--- config.mk ---
export PLATFORM = asap7
export DESIGN_NAME = logic_op_sequencer_flat
export DESIGN_NICKNAME = d
export VERILOG_FILES = /design/src/rtl/logic_op_sequencer_pkg.sv /design/src/rtl/logic_op_sequencer_if.sv /design/src/rtl/logic_op_sequencer.sv /design/src/flat_wrapper.sv
export SDC_FILE = /design/constraint.sdc
export NUM_CORES = 1
export LEC_CHECK = 0
export ABC_CLOCK_PERIOD_IN_PS = 280
export BUFFER_PORTS_ARGS = -buffer_cell BUFx2_ASAP7_75t_R
export CAP_MARGIN = 30
export CORE_AREA = 1 1 7.5 7.7
export CORNER = TC
export CTS_CLUSTER_DIAMETER = 8
export CTS_CLUSTER_SIZE = 40
export DETAILED_ROUTE_END_ITERATION = 16
export DIE_AREA = 0 0 8.5 8.7
export PLACE_DENSITY_LB_ADDON = 0.15
export SLEW_MARGIN = 20
export SYNTH_ARGS = -nofsm -noshare
export SYNTH_HDL_FRONTEND = slang
export SYNTH_SLANG_ARGS = --single-unit
--- constraint.sdc ---
# times in ps, capacitances in fF
create_clock -name clk -period 280 [get_ports clk]
set_input_delay 28 -clock clk [delete_from_list [all_inputs] [get_ports clk]]
set_output_delay 28 -clock clk [all_outputs]
set_load 1 [all_outputs]
--- src/rtl/logic_op_sequencer_pkg.sv ---
// Shared definitions for the logic-unit sequencer: op codes, FSM states, operand-count helper.
package logic_ops_pkg;

    localparam logic [2:0] OP_AND  = 3'b000;
    localparam logic [2:0] OP_NAND = 3'b001;
    localparam logic [2:0] OP_OR   = 3'b010;
    localparam logic [2:0] OP_NOR  = 3'b011;
    localparam logic [2:0] OP_XOR  = 3'b100;
    localparam logic [2:0] OP_XNOR = 3'b101;
    localparam logic [2:0] OP_NOT  = 3'b110;
    localparam logic [2:0] OP_INV  = 3'b111;

    // Op codes with both upper bits set (NOT, INV) take only the A word.
    localparam logic [2:0] SINGLE_OP_MASK = 3'b110;

    typedef enum logic [1:0] {
        IDLE   = 2'd0,
        WAIT_B = 2'd1,
        EXEC   = 2'd2,
        RESP   = 2'd3
    } seq_state_t;

    function automatic logic is_single_op(input logic [2:0] ctrl);
        return (ctrl & SINGLE_OP_MASK) == SINGLE_OP_MASK;
    endfunction

endpackage

--- src/rtl/logic_op_sequencer_if.sv ---
// Operand input stream plus result output stream of the sequencer.
interface logic_op_sequencer_if #(
    parameter int WIDTH = 4
);
    logic             in_valid;
    logic             in_ready;
    logic [WIDTH-1:0] in_data;
    logic [2:0]       in_ctrl;
    logic             out_valid;
    logic             out_ready;
    logic [WIDTH-1:0] out_y;
    logic             out_zero;
    logic             out_err;
    logic [2:0]       out_ctrl;

    modport master (
        output in_valid, in_data, in_ctrl, out_ready,
        input  in_ready, out_valid, out_y, out_zero, out_err, out_ctrl
    );

    modport slave (
        input  in_valid, in_data, in_ctrl, out_ready,
        output in_ready, out_valid, out_y, out_zero, out_err, out_ctrl
    );
endinterface

--- src/rtl/logic_op_sequencer.sv ---
// Registers operands for the external logic unit and returns its captured result; A->valid is 3 cycles
// (2 for single-operand ops); one op in flight, no input accepted while a result waits on out_ready.
module logic_op_sequencer
    import logic_ops_pkg::*;
#(
    parameter int WIDTH = 4,
    parameter int CNT_W = 8
) (
    input  logic              clk,
    input  logic              rst,
    logic_op_sequencer_if.slave bus,
    output logic [WIDTH-1:0]  lu_a,
    output logic [WIDTH-1:0]  lu_b,
    output logic [2:0]        lu_ctrl,
    input  logic [WIDTH-1:0]  lu_y,
    output logic [CNT_W-1:0]  op_count
);

    localparam logic [CNT_W-1:0] CNT_MAX = {CNT_W{1'b1}};

    seq_state_t       state_q, state_d;
    logic [WIDTH-1:0] a_q, b_q, y_q;
    logic [2:0]       ctrl_q, out_ctrl_q;
    logic             zero_q, err_q;
    logic [CNT_W-1:0] cnt_q;
    logic             in_ready_c, out_valid_c;
    logic [WIDTH-1:0] exec_y;

    // The logic unit's output for the unsupported code is meaningless, so it is masked.
    assign exec_y = (ctrl_q == OP_INV) ? '0 : lu_y;

    always_comb begin
        state_d     = state_q;
        in_ready_c  = 1'b0;
        out_valid_c = 1'b0;
        case (state_q)
            IDLE: begin
                in_ready_c = 1'b1;
                if (bus.in_valid)
                    state_d = is_single_op(bus.in_ctrl) ? EXEC : WAIT_B;
            end
            WAIT_B: begin
                in_ready_c = 1'b1;
                if (bus.in_valid)
                    state_d = EXEC;
            end
            EXEC: state_d = RESP;
            RESP: begin
                out_valid_c = 1'b1;
                if (bus.out_ready)
                    state_d = IDLE;
            end
            default: state_d = IDLE;
        endcase
    end

    always_ff @(posedge clk or posedge rst) begin
        if (rst) begin
            state_q    <= IDLE;
            a_q        <= '0;
            b_q        <= '0;
            ctrl_q     <= '0;
            y_q        <= '0;
            zero_q     <= 1'b0;
            err_q      <= 1'b0;
            out_ctrl_q <= '0;
            cnt_q      <= '0;
        end else begin
            state_q <= state_d;
            case (state_q)
                IDLE: begin
                    if (bus.in_valid) begin
                        a_q    <= bus.in_data;
                        ctrl_q <= bus.in_ctrl;
                        if (is_single_op(bus.in_ctrl))
                            b_q <= '0;
                    end
                end
                WAIT_B: begin
                    if (bus.in_valid)
                        b_q <= bus.in_data;
                end
                EXEC: begin
                    y_q        <= exec_y;
                    zero_q     <= (exec_y == '0);
                    err_q      <= (ctrl_q == OP_INV);
                    out_ctrl_q <= ctrl_q;
                end
                RESP: begin
                    if (bus.out_ready && cnt_q != CNT_MAX)
                        cnt_q <= cnt_q + 1'b1;
                end
                default: ;
            endcase
        end
    end

    assign bus.in_ready  = in_ready_c;
    assign bus.out_valid = out_valid_c;
    assign bus.out_y     = y_q;
    assign bus.out_zero  = zero_q;
    assign bus.out_err   = err_q;
    assign bus.out_ctrl  = out_ctrl_q;
    assign lu_a          = a_q;
    assign lu_b          = b_q;
    assign lu_ctrl       = ctrl_q;
    assign op_count      = cnt_q;

endmodule

--- src/flat_wrapper.sv ---
// flat-port wrapper written by rule: the top's interface ports become plain ports
module logic_op_sequencer_flat import logic_ops_pkg::*;
#(
    parameter int WIDTH = 4,
    parameter int CNT_W = 8
)
  (clk, rst, lu_a, lu_b, lu_ctrl, lu_y, op_count, bus_in_valid, bus_in_data, bus_in_ctrl, bus_out_ready, bus_in_ready, bus_out_valid, bus_out_y, bus_out_zero, bus_out_err, bus_out_ctrl);
  logic_op_sequencer_if #(.WIDTH(WIDTH)) bus_i ();
  input  logic clk;
  input  logic rst;
  output logic [WIDTH-1:0] lu_a;
  output logic [WIDTH-1:0] lu_b;
  output logic [2:0] lu_ctrl;
  input  logic [WIDTH-1:0] lu_y;
  output logic [CNT_W-1:0] op_count;
  input wire logic [$bits(bus_i.in_valid)-1:0] bus_in_valid;
  input wire logic [$bits(bus_i.in_data)-1:0] bus_in_data;
  input wire logic [$bits(bus_i.in_ctrl)-1:0] bus_in_ctrl;
  input wire logic [$bits(bus_i.out_ready)-1:0] bus_out_ready;
  output wire logic [$bits(bus_i.in_ready)-1:0] bus_in_ready;
  output wire logic [$bits(bus_i.out_valid)-1:0] bus_out_valid;
  output wire logic [$bits(bus_i.out_y)-1:0] bus_out_y;
  output wire logic [$bits(bus_i.out_zero)-1:0] bus_out_zero;
  output wire logic [$bits(bus_i.out_err)-1:0] bus_out_err;
  output wire logic [$bits(bus_i.out_ctrl)-1:0] bus_out_ctrl;
  assign bus_i.in_valid = bus_in_valid;
  assign bus_i.in_data = bus_in_data;
  assign bus_i.in_ctrl = bus_in_ctrl;
  assign bus_i.out_ready = bus_out_ready;
  assign bus_in_ready = bus_i.in_ready;
  assign bus_out_valid = bus_i.out_valid;
  assign bus_out_y = bus_i.out_y;
  assign bus_out_zero = bus_i.out_zero;
  assign bus_out_err = bus_i.out_err;
  assign bus_out_ctrl = bus_i.out_ctrl;
  logic_op_sequencer #(.WIDTH(WIDTH), .CNT_W(CNT_W)) u_core (.clk(clk), .rst(rst), .bus(bus_i), .lu_a(lu_a), .lu_b(lu_b), .lu_ctrl(lu_ctrl), .lu_y(lu_y), .op_count(op_count));
endmodule
### After elaboration in Yosys (flattened, before gate mapping)

Index checks and enable logic that the tools add are counted.

* reduce and logical (&&, ||, !) cells: 9
* eq/ne operators: 10
* mux-type cells: 12
* add/sub/neg operators: 1

Operator list (number)
* 4-bit two-way mux: 4
* 8-bit by 1-bit adder with 8-bit output (second input constant): 1
* 2-bit two-way mux: 4
* 8-bit inequality test (second input constant): 1
* 2-bit one-hot mux with 4 select lines: 1
* 4-bit one-hot mux with 2 select lines: 1
* 2-bit == test (second input constant): 3
* 2-bit inequality test (second input constant): 3
* 4-bit zero test: 1
* 2-bit AND reduction: 2
* 4-bit AND reduction: 1
* 3-bit == test (second input constant): 1
* 3-bit AND reduction: 1
* 2-bit by 1-bit == test with 1-bit output (second input constant): 1
* 2-bit zero test: 1
* 1-bit two-way mux: 2
* 2-bit by 1-bit inequality test with 1-bit output (second input constant): 1
* 2-bit nonzero test: 1
* 2-bit OR reduction: 1
* 1-bit logical AND: 1

* output and inout bits: 30
* input port bits: 15
* logic and storage cells: 41
* flip-flop bits (word level): 30

### Logic depth before layout (Yosys ltp)

Gate-level depths: netlist of the first run.

* depth after elaboration: 4
* depth in mapped cells: 7
* mapped depth without buffers: 4

### Worst setup path after synthesis of the first run

No wires, ideal clock.

* path type: flip-flop to flip-flop
* start: register u_core.cnt_q[1], in the netlist u_core.op_count[1]
* end: register u_core.cnt_q[5], in the netlist u_core.op_count[5]
* path slack: 27.8 ps
* data required time: 254.8 ps
* path buffers: 1
* arrival time: 227.0 ps
* stages on the path, launching flop included: 6
* clock period less this slack: 252.2 ps
* setup time: 25.2 ps
* cell sequence: DFFASRHQNx1 > OR4x1 > OR4x1 > BUFx6f > OR3x1 > XNOR2x1

* longest elaborated chain between the ends: 3
* elaborated cells between the ends (all ways): 4
* those cells by class: add/sub (1); eq/ne (1); reduce/logical (2)

Ends and longest elaborated chain
* from (decl): RTL line logic_op_sequencer.sv:25 `logic [CNT_W-1:0] cnt_q;`
* from (signal assigned): RTL line logic_op_sequencer.sv:91 `cnt_q <= cnt_q + 1'b1;`
* branches (longest 3 deep; another with 8-bit by 1-bit adder with 8-bit output)

Several ways; the timed one is not identified.
A chain may end at the register's enable or synchronous reset.

### Final worst setup path of the first run

* start: register u_core.cnt_q[2], in the netlist u_core.op_count[2]
* end: register u_core.cnt_q[5], in the netlist u_core.op_count[5]

The elaborated chain is that of the path after synthesis.

==> flow_summary.json, run 1 <==
{
  "via_count": 1543,
  "core_um2": 41.6,
  "finalCritPeriodShare_pct": 92.7,
  "firstDrtPassIters": 2,
  "placed_area_um2": 26.9,
  "start_kind": "flop",
  "critPathTopFamily": "simple AND/OR/NAND/NOR gates",
  "cts.path.max_buffers": 2,
  "gp_congestion": 0.508,
  "critPathBufInv": 0,
  "start_util_pct": 50.9,
  "cts_resized": 0,
  "grt_use_m4_pct": 3.67,
  "cts-buffers-inserted": 5,
  "drc_errors": 0,
  "htreeDepth": 2,
  "fill_cells": 221,
  "p_leak_nw": 18.3,
  "synth_cells": 150,
  "critPathCaptureType": "flop",
  "hpwl_um": 317,
  "path_cells": "OR4x1 > OR4x1 > OR3x1 > XNOR2x1",
  "syn2layout_area_growth_pct": 33.0,
  "first_iter_violations": 29,
  "top_level_ports": 45,
  "rsz0062_at_grt": "false",
  "wl_per_cell_um": 1.46,
  "cpPeakStageDelay_ps": 75,
  "crit_path_frequent_cell": "OR4x1",
  "hp-class": "in2async",
  "synth_area_per_cell_um2": 0.141,
  "finalHoldViolations": 0,
  "maxSlewViolCount": 0,
  "critPathMaxFanout": 6,
  "grt_max_degree": 31,
  "clkSinkCount": 30,
  "m3_usage_pct": 13.6,
  "status": "finished, final reports clean",
  "seqCellArea_um2": 11.4,
  "fmax_mhz": 3850,
  "rows": 24,
  "cap_viol_max_count": 0,
  "multi_input_area_um2": 7.84,
  "vias_per_cell": 5.43,
  "period_minus_slack_ps": 260,
  "cp_slowest_cell": "DFFASRHQNx1",
  "diodes": 0,
  "yosysUniqueCellTypes": 22,
  "final_area_um2": 28.2,
  "wl_um": 416,
  "cellPowerDensity_mw_per_mm2": 23100,
  "skew_ps": 5.48,
  "overflow": 0,
  "yosysSeqAreaShare_pct": 53.7,
  "die_x_um": 8.50,
  "ys_seq_elements": 30,
  "tritoncts": "built",
  "timing.setup.tns_ps": 0,
  "m4WireLength_um": 49,
  "worstMarginPinSlew_ps": 90.9,
  "grt_first_pass_wirelength_um": 672,
  "grt_busiest_layer": "M2",
  "synth_area_um2": 21.2,
  "root_buffer": "BUFx2",
  "ir_worst_vdd_uv": 3460,
  "final_util_pct": 67.7,
  "die_area_um2": 74.0,
  "relSlewSlack_pct": 71.6,
  "place_ws_ps": 17.7,
  "grt_use_m2_pct": 15.2,
  "wl_m2_um": 141,
  "grt_use_total_pct": 7.38,
  "ant_nets": 0,
  "final.setup.worst_slack_ps": 20.4,
  "port_buffers": 44,
  "clk_pin_slew_ps": 30,
  "grt_pass1_vias": 1521,
  "post-cts-setup-buffers": 0,
  "die_h_um": 8.70,
  "arrival_ps": 294,
  "drive_above_1_share_pct": 36.4,
  "yosys_warnings": 1,
  "nets": 251,
  "fin_cells": 284,
  "place_inst": 270,
  "setup_viol": 0,
  "worstPathRequired_ps": 315,
  "wl_m3_um": 196,
  "clkLatencyLatePin_ps": 51,
  "path_class": "reg2reg"
}
[tightest hold or removal path, cell delays in order]
cell	delay (ps)
BUFx2	15
INVx1	7
BUFx3	45
[layer usage]
metal  up-vias  part of all wire, %
M3         106                   47
M7           -                    0
M2         796                   34
M5           0                  6.7
M4          28                   12
M1         613                    -
M6           0                    0
[final cells by class]
| type | count | area share, % |
|---|---|---|
| clock buffer | 7 | 2.74 |
| inverter | 32 | 5.02 |
| multi-input combinational | 82 | 27.8 |
| sequential | 30 | 40.4 |
| tap | 48 | 4.97 |
| tie | 30 | 4.66 |
| timing repair buffer | 55 | 14.4 |
[path summary, 6_finish.rpt]
| path | from | endpoint | slack, ps | cells past startpoint |
|---|---|---|---|---|
| setup / recovery | u_core.op_count[2] | u_core.op_count[5] | 20 | 4 |
| hold / removal | rst | u_core.bus.out_y[1] | 6 | 3 |
| setup reg to reg | u_core.op_count[2] | u_core.op_count[5] | 20 | 4 |
| hold reg to reg | u_core.bus.out_zero | u_core.bus.out_zero | 57 | 1 |
| max in group asynchronous | rst | u_core.lu_a[1] | 242 | 3 |
| min in group clk | lu_y[1] | u_core.bus.out_y[1] | 6 | 3 |
[registers in the layout, summed over array words and instances (netlist names)]
signal,flops
u_core.op_count,8
u_core.bus.out_y,4
u_core.lu_a,4
u_core.lu_b,4
u_core.bus.out_ctrl,3
u_core.lu_ctrl,3
u_core.state_q,2
u_core.bus.out_err,1
u_core.bus.out_zero,1
[per-stage QoR]
| step | total power [mW] | hold slack, ps |
|---|---|---|
| final | 0.650 | 6.03 |
| after global routing | 0.675 | 3.24 |
| after CTS | 0.655 | 5.35 |
| after detailed placement | 0.564 | 55.8 |
| after global placement | 0.558 | 55.2 |
| after floorplan | 0.473 | 38.7 |
[logic make-up (layout without fill, tap and decap cells)]
kind of cell | count (synthesis) | count (layout) | synth area share (%)
simple gates | 52 | 52 | 22.2
other cells | 1 | 30 | 0.206
flops | 30 | 30 | 53.7
buf+inv | 37 | 94 | 9.08
xor+xnor | 2 | 2 | 1.58
compound gates | 28 | 28 | 13.2
[what timing repair did]
action                                 CTS  global route
hold buffers                             7             0
endpoints found under the hold margin    7             0
setup endpoints to repair                0             0
[Yosys cell counts]
library cell  count  area share, %
INVx1            31            6.4
DFFASRHQNx1      30             54
NAND2x1          15            6.2
OA21x2           12            5.8
AO21x1           11            4.5
AND3x1            7            2.9
OR3x1             7            2.9
NOR2x1            5            2.1
OR2x2             5            2.1
AND2x2            4            1.7
AND4x1            4            1.9
OR4x1             4            1.9
BUFx2             3            1.0
AOI21x1           2            1.1
BUFx6f            2            1.4
OAI21x1           2            1.1
AOI22x1           1           0.69
INVx2             1           0.28
OR5x2             1           0.62
TIEHIx1           1           0.21
XNOR2x1           1           0.83
XNOR2x2           1           0.76
[report_power, final]
part,internal [mW],switching [mW]
registers,0.209,0.0477
clock network,0.0479,0.0426
logic,0.158,0.145
[cell usage in the layout (no fill, tap or decap)]
cell / count
AND4x1: 4
OA21x2: 12
OAI21x1: 2
AND2x2: 4
BUFx2: 56
XNOR2x1: 1
AO21x1: 11
OR3x1: 7
DFFASRHQNx1: 30
NAND2x1: 15
XNOR2x2: 1
AOI21x1: 2
INVx1: 31
BUFx3: 4
AND3x1: 7
TIEHIx1: 30
OR5x2: 1
OR4x1: 4
INVx2: 1
BUFx10: 2
OR2x2: 5
AOI22x1: 1
NOR2x1: 5
No activity file was read; power rests on OpenSTA's default activity.
==> inputs of run 2 (changes only) <==
- ABC_CLOCK_PERIOD_IN_PS: 280 -> 233
- CORE_AREA: 1 1 7.5 7.7 -> 1 1 7.8 8
- DIE_AREA: 0 0 8.5 8.7 -> 0 0 8.8 9
- clock period: 280 -> 233 ps (I/O delays scaled with it)
==> run 2 against run 1 <==
- the run now ends with setup timing unresolved
- critical endpoint is now u_core.op_count[4]
- non-clock buffer count is 11 higher
- register-to-register slack worse by 23 ps
- maximum frequency is 10% higher
- routed wire length is 1.7% lower
- sequential power is 14% higher
- power is 21% higher
==> flow_summary.json, run 2 (synthesis gave the netlist of run 1 again) <==
{
  "grt_first_pass_wirelength_um": 685,
  "clkSinkCount": 30,
  "worstPathRequired_ps": 265,
  "die_h_um": 9,
  "grt_use_m4_pct": 2.76,
  "r2r_start": "u_core.op_count[1]",
  "grt_use_total_pct": 6.75,
  "vias_per_cell": 5.52,
  "layout_commonest_cell": "BUFx2",
  "period_minus_slack_ps": 236,
  "clk_pin_slew_ps": 27,
  "hpwl_um": 317,
  "nets": 262,
  "wl_per_cell_um": 1.38,
  "die_area_um2": 79.2,
  "cts-buffers-inserted": 5,
  "fill_cells": 266,
  "path_class": "reg2reg",
  "critPathMaxFanout": 4,
  "htreeDepth": 2,
  "skew_ps": 3.62,
  "root_buffer": "BUFx2",
  "finalHoldViolations": 0,
  "cellPowerDensity_mw_per_mm2": 27100,
  "finalCritPeriodShare_pct": 101,
  "grt_pass1_vias": 1602,
  "gp_congestion": 0.556,
  "start_kind": "flop",
  "critical_path.startpoint": "u_core.op_count[1]",
  "ir_worst_vdd_uv": 5230,
  "critPathCaptureType": "flop",
  "m3_usage_pct": 14.2,
  "largest_reg_flops": 8,
  "via_count": 1639,
  "rsz0062_at_grt": "true",
  "hp-class": "in2async",
  "status": "finished, violations left",
  "final.setup.worst_slack_ps": -2.94,
  "setup_viol": 2,
  "drive_above_1_share_pct": 39.3,
  "maxSlewViolCount": 0,
  "first_iter_violations": 31,
  "fmax_mhz": 4240,
  "worstMarginPinSlew_ps": 90.6,
  "rr_worst_depth": 5,
  "violations": "setup timing",
  "clkLatencyLatePin_ps": 48,
  "core_um2": 45.6,
  "overflow": 0,
  "grt_busiest_layer": "M3",
  "cap_viol_max_count": 0,
  "grt_use_m2_pct": 13.5,
  "wl_um": 409,
  "tritoncts": "built",
  "power_mw": 0.786,
  "relSlewSlack_pct": 71.7,
  "syn2layout_area_growth_pct": 36.8,
  "firstDrtPassIters": 3,
  "cts.path.max_buffers": 2,
  "diodes": 0,
  "layout_common_cells": "58 x BUFx2, 31 x INVx1, 30 x DFFASRHQNx1, 30 x TIEHIx1",
  "rows": 25,
  "die_x_um": 8.80,
  "start_util_pct": 46.5,
  "final_util_pct": 63.6,
  "arrival_ps": 267,
  "top_level_ports": 45,
  "port_buffers": 44,
  "p_leak_nw": 19.3,
  "grt_max_degree": 31,
  "ant_nets": 0,
  "drc_errors": 0
}
## run 2: final timing paths
kind / to / slack, ps
max in group asynchronous: u_core.op_count[4] / 201
worst min register to register: u_core.bus.out_zero / 58
worst max-delay path: u_core.op_count[4] / -3
min in group clk: u_core.bus.out_y[2] / 5
worst max register to register: u_core.op_count[4] / -3
worst min-delay path: u_core.bus.out_y[1] / 5
## run 2: area by class of cell
class,instances,area [um^2],area share [%]
Clock buffer,7,0.510,1.76
Tap cell,50,1.46,5.03
Inverter,32,1.41,4.88
Tie cell,30,1.31,4.53
Timing Repair Buffer,66,5.03,17.4
Sequential cell,30,11.4,39.3
Multi-Input combinational cell,82,7.87,27.2
## run 2: repair_timing
action                                  4_1_cts  5_1_grt
resized for setup                             0        1
pin swaps                                     4        1
gates cloned                                  0        0
setup buffers                                 1        0
hold endpoints to repair                      7        0
endpoints found under the setup margin        2       10
hold buffers                                  7        0
## run 2: layer usage
layer,vias up,wire length [um]
M1,634,-
M2,873,149
M3,101,202
M4,31,38
M5,0,20
M6,0,0
M7,-,0
## run 2: metrics by stage
step                      cell area (um^2)  setup TNS, ps  setup slack [ps]  hold slack (ps)  std cells
after floorplan                       22.5          -37.7             -18.1             34.0        179
after global placement                27.8              0              6.02             50.7        282
after detailed placement              27.8              0              2.32             51.0        282
after CTS                             28.9          -4.24             -2.13             3.36        297
after global routing                  29.0          -24.2             -9.75             1.06        297
final                                 29.0          -5.75             -2.94             5.14        297
## run 2: power breakdown
part / internal [mW] / leakage [nW] / total (mW) / switching [mW]
Sequential: 0.252 / 5.45 / 0.293 / 0.0418
Clock: 0.0302 / 0.477 / 0.0768 / 0.0465
Combinational: 0.219 / 13.3 / 0.416 / 0.196
## run 2: critical path, stage by stage, from the launching register on
cell         delay, ps
DFFASRHQNx1         66
OR4x1               45
OR4x1               49
BUFx3               26
NAND2x1             12
AND2x2              20
